**config.mk**
```make
export PLATFORM = ihp-sg13g2
export DESIGN_NAME = urng96_taus
export DESIGN_NICKNAME = d
export VERILOG_FILES = /design/src/rtl/urng96_taus.sv
export SDC_FILE = /design/constraint.sdc
export NUM_CORES = 1
export LEC_CHECK = 0
export ABC_AREA = 1
export BUFFER_PORTS_ARGS = -buffer_cell sg13g2_buf_2
export CAP_MARGIN = 10
export CORE_MARGIN = 20
export CORE_UTILIZATION = 59
export DETAILED_ROUTE_END_ITERATION = 12
export GPL_ROUTABILITY_DRIVEN = 0
export PLACE_DENSITY = 0.87
export SETUP_SLACK_MARGIN = 0.4
export SYNTH_ARGS = -nofsm -noshare
export SYNTH_HDL_FRONTEND = slang
export SYNTH_SLANG_ARGS = --single-unit
```
**constraint.sdc**
```tcl
create_clock -name clk -period 3.3 [get_ports clk]
set_input_delay 0.33 -clock clk [delete_from_list [all_inputs] [get_ports clk]]
set_output_delay 0.33 -clock clk [all_outputs]
set_load 0.05 [all_outputs]
```
**src/rtl/urng96_taus.sv**
```systemverilog
// urng96_taus: taus88 uniform random generator assembling three 32-bit steps
// into one 96-bit fixed-point fraction, offered through a valid/ready handshake.
module urng96_taus #(
    parameter logic [31:0] SEED1 = 32'h0000_1234,
    parameter logic [31:0] SEED2 = 32'h0000_5678,
    parameter logic [31:0] SEED3 = 32'h0009_ABCD
) (
    input  logic        clk,
    input  logic        rst_n,
    input  logic        seed_load,
    input  logic [95:0] seed_in,
    output logic        out_valid,
    input  logic        out_ready,
    output logic [95:0] out_data,
    output logic [15:0] out_count
);

    typedef enum logic [1:0] {
        FILL0,
        FILL1,
        FILL2,
        HOLD
    } state_t;

    state_t      state;
    state_t      state_nxt;
    logic [31:0] s1;
    logic [31:0] s2;
    logic [31:0] s3;
    logic [31:0] s1_nxt;
    logic [31:0] s2_nxt;
    logic [31:0] s3_nxt;
    logic [31:0] step_out;
    logic [31:0] seed_s1;
    logic [31:0] seed_s2;
    logic [31:0] seed_s3;
    logic        handshake;
    logic        step_en;

    assign out_valid = (state == HOLD);
    assign handshake = out_valid & out_ready;
    // A seed load pre-empts the step so the new seed produces the first word.
    assign step_en   = (state != HOLD) && !seed_load;

    // Seed fields too small to keep a component non-degenerate fall back to parameters.
    assign seed_s1 = (seed_in[95:64] <= 32'd1)  ? SEED1 : seed_in[95:64];
    assign seed_s2 = (seed_in[63:32] <= 32'd7)  ? SEED2 : seed_in[63:32];
    assign seed_s3 = (seed_in[31:0]  <= 32'd15) ? SEED3 : seed_in[31:0];

    // One taus88 step of all three components and the combined output.
    always_comb begin
        s1_nxt   = ((s1 & 32'hFFFF_FFFE) << 12) ^ (((s1 << 13) ^ s1) >> 19);
        s2_nxt   = ((s2 & 32'hFFFF_FFF8) << 4)  ^ (((s2 << 2)  ^ s2) >> 25);
        s3_nxt   = ((s3 & 32'hFFFF_FFF0) << 17) ^ (((s3 << 3)  ^ s3) >> 11);
        step_out = s1_nxt ^ s2_nxt ^ s3_nxt;
    end

    // Next-state logic: fill three slices, then hold until accepted.
    always_comb begin
        state_nxt = state;
        case (state)
            FILL0:   state_nxt = FILL1;
            FILL1:   state_nxt = FILL2;
            FILL2:   state_nxt = HOLD;
            HOLD:    if (handshake) state_nxt = FILL0;
            default: state_nxt = FILL0;
        endcase
        if (seed_load) begin
            state_nxt = FILL0;
        end
    end

    // State register.
    always_ff @(posedge clk or negedge rst_n) begin
        if (!rst_n) begin
            state <= FILL0;
        end else begin
            state <= state_nxt;
        end
    end

    // Generator components: reseed on load, advance once per FILL cycle.
    always_ff @(posedge clk or negedge rst_n) begin
        if (!rst_n) begin
            s1 <= SEED1;
            s2 <= SEED2;
            s3 <= SEED3;
        end else if (seed_load) begin
            s1 <= seed_s1;
            s2 <= seed_s2;
            s3 <= seed_s3;
        end else if (step_en) begin
            s1 <= s1_nxt;
            s2 <= s2_nxt;
            s3 <= s3_nxt;
        end
    end

    // Output word assembly, MSB slice first; untouched slices keep old bits.
    always_ff @(posedge clk or negedge rst_n) begin
        if (!rst_n) begin
            out_data <= '0;
        end else if (step_en) begin
            case (state)
                FILL0:   out_data[95:64] <= step_out;
                FILL1:   out_data[63:32] <= step_out;
                FILL2:   out_data[31:0]  <= step_out;
                default: out_data        <= out_data;
            endcase
        end
    end

    // Accepted-word counter; wraps and survives seed loads.
    always_ff @(posedge clk or negedge rst_n) begin
        if (!rst_n) begin
            out_count <= '0;
        end else if (handshake) begin
            out_count <= out_count + 16'd1;
        end
    end

endmodule

```
**After elaboration in Yosys (flattened, before gate mapping)**

Cells that the tools add are included.

- Register bits: 210
- Input bits: 100
- Output and inout port bits: 113

- Add/subtract/negate cells: 1
- $lt $le $gt $ge: 3
- Eq/ne operators: 5
- Multiplexer cells: 12
- Bitwise logic cells: 9
- Reduce and logical (&&, ||, !) cells: 7

Operators with widths:

| operator | count |
|---|---|
| $mux 32 | 9 |
| $xor 32x32->32 | 5 |
| $le 32x1->1 const B | 1 |
| $le 32x3->1 const B | 1 |
| $le 32x4->1 const B | 1 |
| $xor 32x13->32 | 1 |
| $xor 32x21->32 | 1 |
| $xor 32x7->32 | 1 |
| $add 16x1->16 const B | 1 |
| $pmux 2 s4 | 1 |
| $reduce_and 2->1 | 3 |
| $eq 2x2->1 const B | 2 |
| $mux 2 | 2 |
| $ne 3x2->1 const B | 1 |
| $eq 2x1->1 const B | 1 |
| $logic_not 2->1 | 1 |
| $ne 2x2->1 const B | 1 |
| $reduce_bool 2->1 | 1 |
| $and 1x1->1 | 1 |
| $logic_and 1x1->1 | 1 |
| $logic_not 1->1 | 1 |

**Longest topological paths before layout**

Gate-level depths: netlist (run 1).

- Depth after elaboration: 5
- Mapped depth: 10

**Least setup slack after synthesis (run 1)**

No wires, ideal clock.

- Path kind: flip-flop to flip-flop
- Start: register out_count[1]
- End: register out_count[15]
- Setup time: 129 ps
- Data arrival time: 1433 ps
- Data required time: 3171 ps
- Slack: 1738 ps
- Stages on the path, launching flop included: 10
- Path buffers: 1
- Path through: dfrbpq_1 > inv_1 > nor3_1 > nand4_1 > nor3_2 > nand3_1 > buf_4 > nor3_2 > nand3_1 > xnor2_1

- Word-level cells in the longest chain between the ends: 1

Ends and longest elaborated chain:

| item | line | source |
|---|---|---|
| start, declared | 15 | `output logic [15:0] out_count` |
| start signal, assigned | 118 | `out_count <= out_count + 16'd1;` |
| $add 16x1->16 | 118 |  |

No other way between the ends.
A chain may end at the register's enable or synchronous reset.

**Worst setup path in the final report (run 1)**

- Start: register state[0]
- End: register out_count[15]

- Word-level cells in the longest chain between the ends: 2

Ends and longest elaborated chain:

| item | line | source |
|---|---|---|
| start, declared | 25 | `state_t state;` |
| start signal, assigned | 78 | `state <= state_nxt;` |
| $eq 2x2->1 | 40 | `assign out_valid = (state == HOLD);` |
| $and 1x1->1 | 41 | `assign handshake = out_valid & out_ready;` |

No other way between the ends.

==> impl_metrics.json, run 1 <==
{
  "drtPass1Iterations": 5,
  "die_w_um": 209,
  "grt_pass1_wl_mm": 57.1,
  "tightestPinTransition_ps": 318,
  "path_clk_slew_ps": 30,
  "status": "complete, no violations",
  "hp-class": "input port to register",
  "tns_ps": 0,
  "cts_buffer_depth": 3,
  "syn_area_mm2": 0.0168,
  "clock_latency_ps": 300,
  "rsz0062_at_grt": "false",
  "maxCapViolCount": 0,
  "synth_top_area_share_pct": 59.0,
  "die-area_mm2": 0.0435,
  "worstPathRequired_ps": 3470,
  "critPathMaxFanout": 5,
  "syn_inst": 896,
  "portBuffers": 204,
  "intPower_uw": 6410,
  "ant_nets": 0,
  "synth_area_leaders": "dfrbpq_1, xnor2_1, nor2_1",
  "ys_ff_latch": 202,
  "synth_nets": 996,
  "yosysTopAreaCell": "dfrbpq_1",
  "cts_setup_buffers": 0,
  "cts_max_level": 2,
  "synth_xor_area_share_pct": 9.86,
  "endpoint_kind": "register",
  "grt_max_degree": 9,
  "final_nets": 1278,
  "fmax_mhz": 581,
  "period_share_pct": 52.2,
  "yosys_warnings": 1,
  "crit_type": "register to register",
  "switching_power_uw": 2840,
  "power_leakage_uw": 0.603,
  "start_util_pct": 61.3,
  "yosysUniqueCellTypes": 25,
  "area_growth_pct": 21.5,
  "post_cts_resized": 0,
  "finalMaxSlewViolations": 0,
  "final_cell_mix": "buf_2, dfrbpq_1, nor2_1, buf_1, xnor2_1",
  "setup_viol": 0,
  "numCtsBuffers": 31,
  "combinationalPowerShare_pct": 28.1,
  "clock-sinks": 202,
  "p_sw_share_pct": 30.7,
  "synthFlopType": "dfrbpq_1",
  "cts_tree": "done",
  "die_h_um": 209,
  "ys_seq_area_share_pct": 59.0,
  "root_buffer": "buf_8",
  "finalNonFillerCells": 1179,
  "synthSimpleGateAreaFrac_pct": 11.2,
  "vias": 7559,
  "slew_headroom_pct": 87.3,
  "core_area_mm2": 0.0274,
  "hold_depth": 3,
  "dp_hpwl_mm": 31.8,
  "drt-total-wl_mm": 39.4,
  "ff2ff_path_depth": 8,
  "pin_count": 213,
  "yosys-mux-area-fraction_pct": 2.60,
  "period_minus_slack_ps": 1720,
  "synth_compound_area_share_pct": 12.3,
  "grt-ovfl-total": 0,
  "grt_pass1_vias": 7627,
  "avgRoutedWirePerCell_um": 33.4,
  "drt-vias-per-instance": 6.41,
  "drtIter0Drc": 441,
  "drv_fanout": 0,
  "dp_cells": 1145,
  "tap_cells": 0,
  "gr-usage-all-layers_pct": 11.8,
  "antenna_cells": 0,
  "skew_ps": 11.5,
  "cp.arrival_ps": 1890,
  "rows": 43,
  "start_kind": "register",
  "powerDensity_mw_per_mm2": 454,
  "drcViolationCount": 0,
  "ir_drop_mv": 6.34,
  "clkPwrFrac_pct": 22.5,
  "finalHoldViolCount": 0,
  "holdBufCountCts": 0,
  "final_common_cell": "buf_2",
  "power_frac_seq_pct": 49.5,
  "drive_gt1_share_pct": 20.6,
  "grt_antenna_before_repair": 0,
  "synth.avg_cell_area_um2": 18.7,
  "synth_comb_area_leader": "compound AO/OA/AOI/OAI gates"
}
==> stage by stage <==
step / cell area [um2] / utilization [%] / setup WS [ps] / hold WS, ps / total power, uW
after floorplan: 16800 / - / 1740 / 282 / 6220
after global routing: 20400 / 74.4 / 1430 / 210 / 9550
after CTS: 20400 / 74.4 / 1580 / 205 / 9260
after global placement: 19000 / 69.2 / 1530 / 269 / 7110
final: 20400 / 74.4 / 1580 / 217 / 9240
after detailed placement: 19000 / 69.2 / 1460 / 290 / 7180
==> final cells by class <==
cell class	instances	area (um2)
clock buffer	34	1430
fill	1091	7000
inverter	80	435
multi-input combinational	559	6040
sequential	202	9900
timing repair buffer	304	2580
==> critical path: stages (launching register included) <==
cell	delay, ps
dfrbpq_1	220
nand2_2	90
nor2_2	90
nand4_1	260
nor3_2	200
nand3_1	230
nor3_2	230
nand3_1	150
xnor2_1	120
==> layer usage <==
layer   routed length, um  share of wire [%]  up-vias  GRT usage, %
Metal5                  7              0.018        -             0
Metal4               1780                4.5        3         0.843
Metal3              17600                 45      243          18.7
Metal2              20000                 51     3520          28.7
Metal1                  -                  -     3793             -
==> path summary, 6_finish.rpt <==
check | start | endpoint | slack (ps)
setup / recovery | state[0]$_DFFE_PN0P_ | out_count[15]$_DFFE_PN0P_ | 1580
hold / removal | seed_in[91] | s1[27]$_DFFE_PN0P_ | 220
setup reg to reg | state[0]$_DFFE_PN0P_ | out_count[15]$_DFFE_PN0P_ | 1580
hold reg to reg | out_count[10]$_DFFE_PN0P_ | out_count[10]$_DFFE_PN0P_ | 290
max in group asynchronous | rst_n | out_data[23]$_DFFE_PN0P_ | 1990
min in group asynchronous | rst_n | out_count[8]$_DFFE_PN0P_ | 270
==> cells in the mapped netlist, drive strengths merged, types with 2 or more instances <==
library cell	count
dfrbpq	202
nor2	116
xnor2	83
inv	80
a21oi	76
a22oi	58
buf	55
o21ai	41
xor2	31
nand2	30
a221oi	24
mux2	24
nand3b	23
nor4	18
nor3	12
nand4	8
nand3	5
nor2b	5
a21o	2
or2	2
==> kinds of logic after synthesis <==
logic type,Yosys count
compound gates,201
simple gates,220
mux,24
flops,202
buf+inv,135
xor+xnor,114
==> power groups by stage <==
| stage | Combinational [uW] | Clock [uW] | Sequential (uW) |
|---|---|---|---|
| 2_1_floorplan | 754 | 0 | 5460 |
| 3_3_place_gp | 2540 | 0 | 4570 |
| 3_5_place_dp | 2590 | 0 | 4590 |
| 4_1_cts | 2610 | 2080 | 4580 |
| 5_1_grt | 2750 | 2170 | 4630 |
| 6_report | 2590 | 2080 | 4570 |
==> flip-flops by register name, indices dropped and copies added, names as in the netlist <==
register   flops
out_data      96
out_count     16
s3            28
s1            31
state          2
s2            29
No activity file was read; power rests on OpenSTA's default activity.
==> inputs of run 2 (changes only) <==
Settings changed: CORE_UTILIZATION 59 to 55, PLACE_DENSITY 0.87 to 0.82.
Clock period 3.3 ns to 1.7 ns, I/O delays scaled along.
==> impl_metrics.json, run 2 (synthesized netlist as in run 1, its figures left out) <==
{
  "combinationalPowerShare_pct": 28.3,
  "period_share_pct": 76.9,
  "grt_antenna_before_repair": 0,
  "hold_depth": 3,
  "rsz0062_at_grt": "true",
  "worstPathRequired_ps": 1870,
  "path_clk_slew_ps": 30,
  "root_buffer": "buf_8",
  "numCtsBuffers": 31,
  "tap_cells": 0,
  "die_w_um": 215,
  "core_area_mm2": 0.0296,
  "cts_max_level": 2,
  "holdWs_ps": 57.0,
  "post-route-util_pct": 70.1,
  "area_growth_pct": 23.7,
  "clkPwrFrac_pct": 22.3,
  "cts_buffer_depth": 3,
  "drtIter0Drc": 524,
  "final_cell_mix": "buf_2, dfrbpq_1, buf_1, nor2_1, xnor2_1",
  "cp.arrival_ps": 1480,
  "crit_type": "register to register",
  "cts_tree": "done",
  "dp_hpwl_mm": 32.2,
  "status": "complete, no violations",
  "start_util_pct": 56.6,
  "endpoint_kind": "register",
  "power_leakage_uw": 0.716,
  "ant_nets": 0,
  "drive_gt1_share_pct": 22.7,
  "skew_ps": 8.64,
  "drt-total-wl_mm": 40.4,
  "slew_headroom_pct": 88.4,
  "portBuffers": 204,
  "start_kind": "register",
  "drt-vias-per-instance": 6.40,
  "avgRoutedWirePerCell_um": 33.3,
  "antenna_cells": 0,
  "ff2ff_path_depth": 8,
  "final_nets": 1311,
  "rows": 45,
  "ir_drop_mv": 11.2,
  "grt_max_degree": 9,
  "die-area_mm2": 0.0461,
  "grt_pass1_wl_mm": 59.2,
  "power_frac_seq_pct": 49.4,
  "top_regs": "out_data: 96 flops, s1: 31 flops, s2: 29 flops",
  "hp-class": "input port to register",
  "place_area_mm2": 0.0191,
  "largest_reg_flops": 96,
  "powerDensity_mw_per_mm2": 868,
  "drtPass1Iterations": 5,
  "setup_viol": 0,
  "finalHoldViolCount": 0,
  "switching_power_uw": 5530,
  "finalMaxSlewViolations": 0,
  "drv_fanout": 0,
  "grt_pass1_vias": 7883,
  "maxCapViolCount": 0,
  "clock-sinks": 202,
  "fmax_mhz": 765,
  "vias": 7755,
  "pin_count": 213,
  "top_register": "out_data",
  "tns_ps": 0,
  "p_sw_share_pct": 30.7,
  "holdBufCountCts": 0,
  "die_h_um": 215,
  "intPower_uw": 12500,
  "period_minus_slack_ps": 1310,
  "critPathMaxFanout": 8,
  "grt-ovfl-total": 0,
  "gr-usage-all-layers_pct": 11.4,
  "drcViolationCount": 0,
  "clock_latency_ps": 300,
  "tightestPinTransition_ps": 290,
  "final_cell_area_mm2": 0.0208,
  "final_common_cell": "buf_2"
}
run 2: metrics by stage:
stage               power (uW)  setup slack, ps  std cells
finish                   18000              392       1212
global route             18600              300       1212
CTS                      18000              388       1207
detailed placement       14000              208       1156
global placement         13900              253       1156
floorplan                12100              271        896
run 2: what timing repair did:
item | CTS | global route
pin swaps | 8 | 9
setup endpoints to repair | 9 | 31
setup buffers | 17 | 5
gates resized for setup | 2 | 8
run 2: path summary, 6_finish.rpt:
path | from | slack, ps | endpoint
max in group asynchronous | rst_n | 1030 | out_data[72]$_DFFE_PN0P_
min | seed_in[21] | 60 | s3[21]$_DFFE_PN0P_
max reg2reg | state[1]$_DFFE_PN0P_ | 390 | s3[11]$_DFFE_PN1P_
max | state[1]$_DFFE_PN0P_ | 390 | s3[11]$_DFFE_PN1P_
min reg2reg | out_count[10]$_DFFE_PN0P_ | 290 | out_count[10]$_DFFE_PN0P_
min in group asynchronous | rst_n | 300 | s2[20]$_DFFE_PN0P_
run 2: worst max-delay path, cell delays in order, from the launching register on:
cell,delay [ps]
dfrbpq_2,190
nand2_2,70
buf_1,80
nor2_1,70
buf_1,210
buf_2,200
buf_1,200
a22oi_1,110
nand2_1,60
run 2: area by class of cell:
cell class	count	area, um2
timing repair buffer	337	2920
clock buffer	34	1430
inverter	80	441
multi-input combinational	559	6070
sequential	202	9910
fill	1301	8870
run 2: metal layers:
| layer | up-vias | global-route usage [%] | part of all wire [%] | wire [um] |
|---|---|---|---|---|
| Metal5 | - | 0.115 | 0.27 | 108 |
| Metal4 | 4 | 0.222 | 4.0 | 1640 |
| Metal3 | 278 | 18.1 | 45 | 18100 |
| Metal2 | 3623 | 28.4 | 51 | 20500 |
| Metal1 | 3850 | - | - | - |
run 2: power by group through the flow:
stage,Sequential [uW],Combinational [uW],Clock (uW)
6_report,8890,5100,4020
5_1_grt,9000,5410,4190
4_1_cts,8900,5110,4030
3_5_place_dp,8940,5050,0
3_3_place_gp,8910,4970,0
2_1_floorplan,10600,1470,0
==> inputs of run 3 (changes only) <==
Settings changed: CORE_UTILIZATION 55 to 50, PLACE_DENSITY 0.82 to 0.79.
Clock period 1.7 ns to 1.2 ns, I/O delays scaled along.
==> impl_metrics.json, run 3 (synthesized netlist as in run 1, its figures left out) <==
{
  "die-area_mm2": 0.0498,
  "die_h_um": 223,
  "clock-sinks": 202,
  "tightestPinTransition_ps": 295,
  "clock_latency_ps": 300,
  "dp_cells": 1196,
  "tns_ps": -102,
  "violations": "negative setup slack",
  "hp-class": "input port to register",
  "finalHoldViolCount": 0,
  "pin_count": 213,
  "cp.arrival_ps": 1430,
  "final.setup.worst_slack_ps": -51.6,
  "die_w_um": 223,
  "holdWs_ps": 18.3,
  "drcViolationCount": 0,
  "grt_pass1_vias": 8291,
  "worstPathRequired_ps": 1380,
  "hp-start": "seed_in[22]",
  "holdBufCountCts": 0,
  "setup_viol": 4,
  "largest_reg_flops": 96,
  "area_growth_pct": 36.5,
  "powerDensity_mw_per_mm2": 1160,
  "grt_max_degree": 9,
  "top_regs": "out_data: 96 flops, s1: 31 flops, s2: 29 flops",
  "maxCapViolCount": 0,
  "crit_type": "register to register",
  "drtIter0Drc": 478,
  "final_common_cell": "buf_2",
  "rsz0062_at_grt": "true",
  "crit_path_start": "state[0]$_DFFE_PN0P_",
  "cts_buffer_depth": 3,
  "tap_cells": 0,
  "final_nets": 1401,
  "drt-total-wl_mm": 44.4,
  "dp_slack_ps": -37.4,
  "reg2reg_from": "state[0]$_DFFE_PN0P_",
  "power_leakage_uw": 0.814,
  "drive_gt1_share_pct": 32.9,
  "start_util_pct": 51.7,
  "slew_headroom_pct": 88.3,
  "core_area_mm2": 0.0325,
  "grt_pass1_wl_mm": 63.8,
  "avgRoutedWirePerCell_um": 34.1,
  "endpoint_kind": "register",
  "final_cell_mix": "buf_2, dfrbpq_1, buf_1, nor2_1, xnor2_1",
  "drt-vias-per-instance": 6.27,
  "path_clk_slew_ps": 30,
  "drtPass1Iterations": 5,
  "skew_ps": 8.56,
  "period_minus_slack_ps": 1250,
  "vias": 8162,
  "portBuffers": 204,
  "period_share_pct": 104,
  "top_register": "out_data",
  "cts_max_level": 2,
  "numCtsBuffers": 31,
  "dp_hpwl_mm": 33.6,
  "reg2reg_slack_ps": -50,
  "finalMaxSlewViolations": 0,
  "fmax_mhz": 799,
  "finalNonFillerCells": 1302,
  "ant_nets": 0,
  "critPathMaxFanout": 4,
  "ir_drop_mv": 19.4,
  "grt-ovfl-total": 0,
  "status": "finished with violations",
  "root_buffer": "buf_8",
  "start_kind": "register",
  "drv_fanout": 0,
  "nFillCells": 1404,
  "cts_tree": "done",
  "antenna_cells": 0,
  "rows": 47,
  "gr-usage-all-layers_pct": 11.2,
  "grt_antenna_before_repair": 0
}
run 3: cell types whose count changed in the layout (fill, tap and decap cells not counted), sizes merged:
cell,change
buf,+90
run 3: layout make-up:
| cell class | instances | area, um2 | area share, % |
|---|---|---|---|
| Sequential cell | 202 | 9940 | 43.4 |
| Multi-Input combinational cell | 559 | 6220 | 27.2 |
| Timing Repair Buffer | 427 | 4830 | 21.1 |
| Clock buffer | 34 | 1430 | 6.26 |
| Inverter | 80 | 475 | 2.08 |
run 3: metal layers:
metal   wire length (um)  vias up  global-route usage [%]
Metal1                 -     4031                       -
Metal2             22800     3854                    27.5
Metal3             19500      270                    17.9
Metal4              2030        7                   0.384
Metal5                72        -                  0.0481
run 3: per-stage QoR:
| step | instance area (um2) | power [uW] | utilization (%) |
|---|---|---|---|
| finish | 22900 | 26600 | 70.5 |
| global route | 22900 | 27400 | 70.5 |
| CTS | 22300 | 26200 | 68.6 |
| detailed placement | 19700 | 20000 | 60.5 |
| global placement | 19600 | 19900 | 60.5 |
| floorplan | 17400 | 17300 | - |
run 3: what timing repair did:
item | 4_1_cts | 5_1_grt
pin swaps | 40 | 31
setup buffers | 53 | 19
gates resized for setup | 126 | 71
setup endpoints to repair | 212 | 266
run 3: worst max-delay path, stage by stage (launching register included):
cell and delay [ps]:
dfrbpq_2 190, nand2_2 60, nor2_2 60, nand4_1 180, nor3_2 110, nand3_1 130, nor3_2 160, nand3_1 140
xnor2_1 110
run 3: where the power goes:
| group | internal, uW | switching, uW | total, uW |
|---|---|---|---|
| Clock | 3790 | 1990 | 5790 |
| Sequential | 11700 | 904 | 12600 |
| Combinational | 2740 | 5390 | 8130 |
| Total | 18300 | 8280 | 26600 |
run 3: worst paths after layout:
path / end / cells after the start
max in group asynchronous: s2[4]$_DFFE_PN1P_ / 4
hold reg to reg: out_count[15]$_DFFE_PN0P_ / 1
setup / recovery: out_count[15]$_DFFE_PN0P_ / 8
min in group asynchronous: out_count[3]$_DFFE_PN0P_ / 1
hold / removal: s3[22]$_DFFE_PN0P_ / 3
setup reg to reg: out_count[15]$_DFFE_PN0P_ / 8
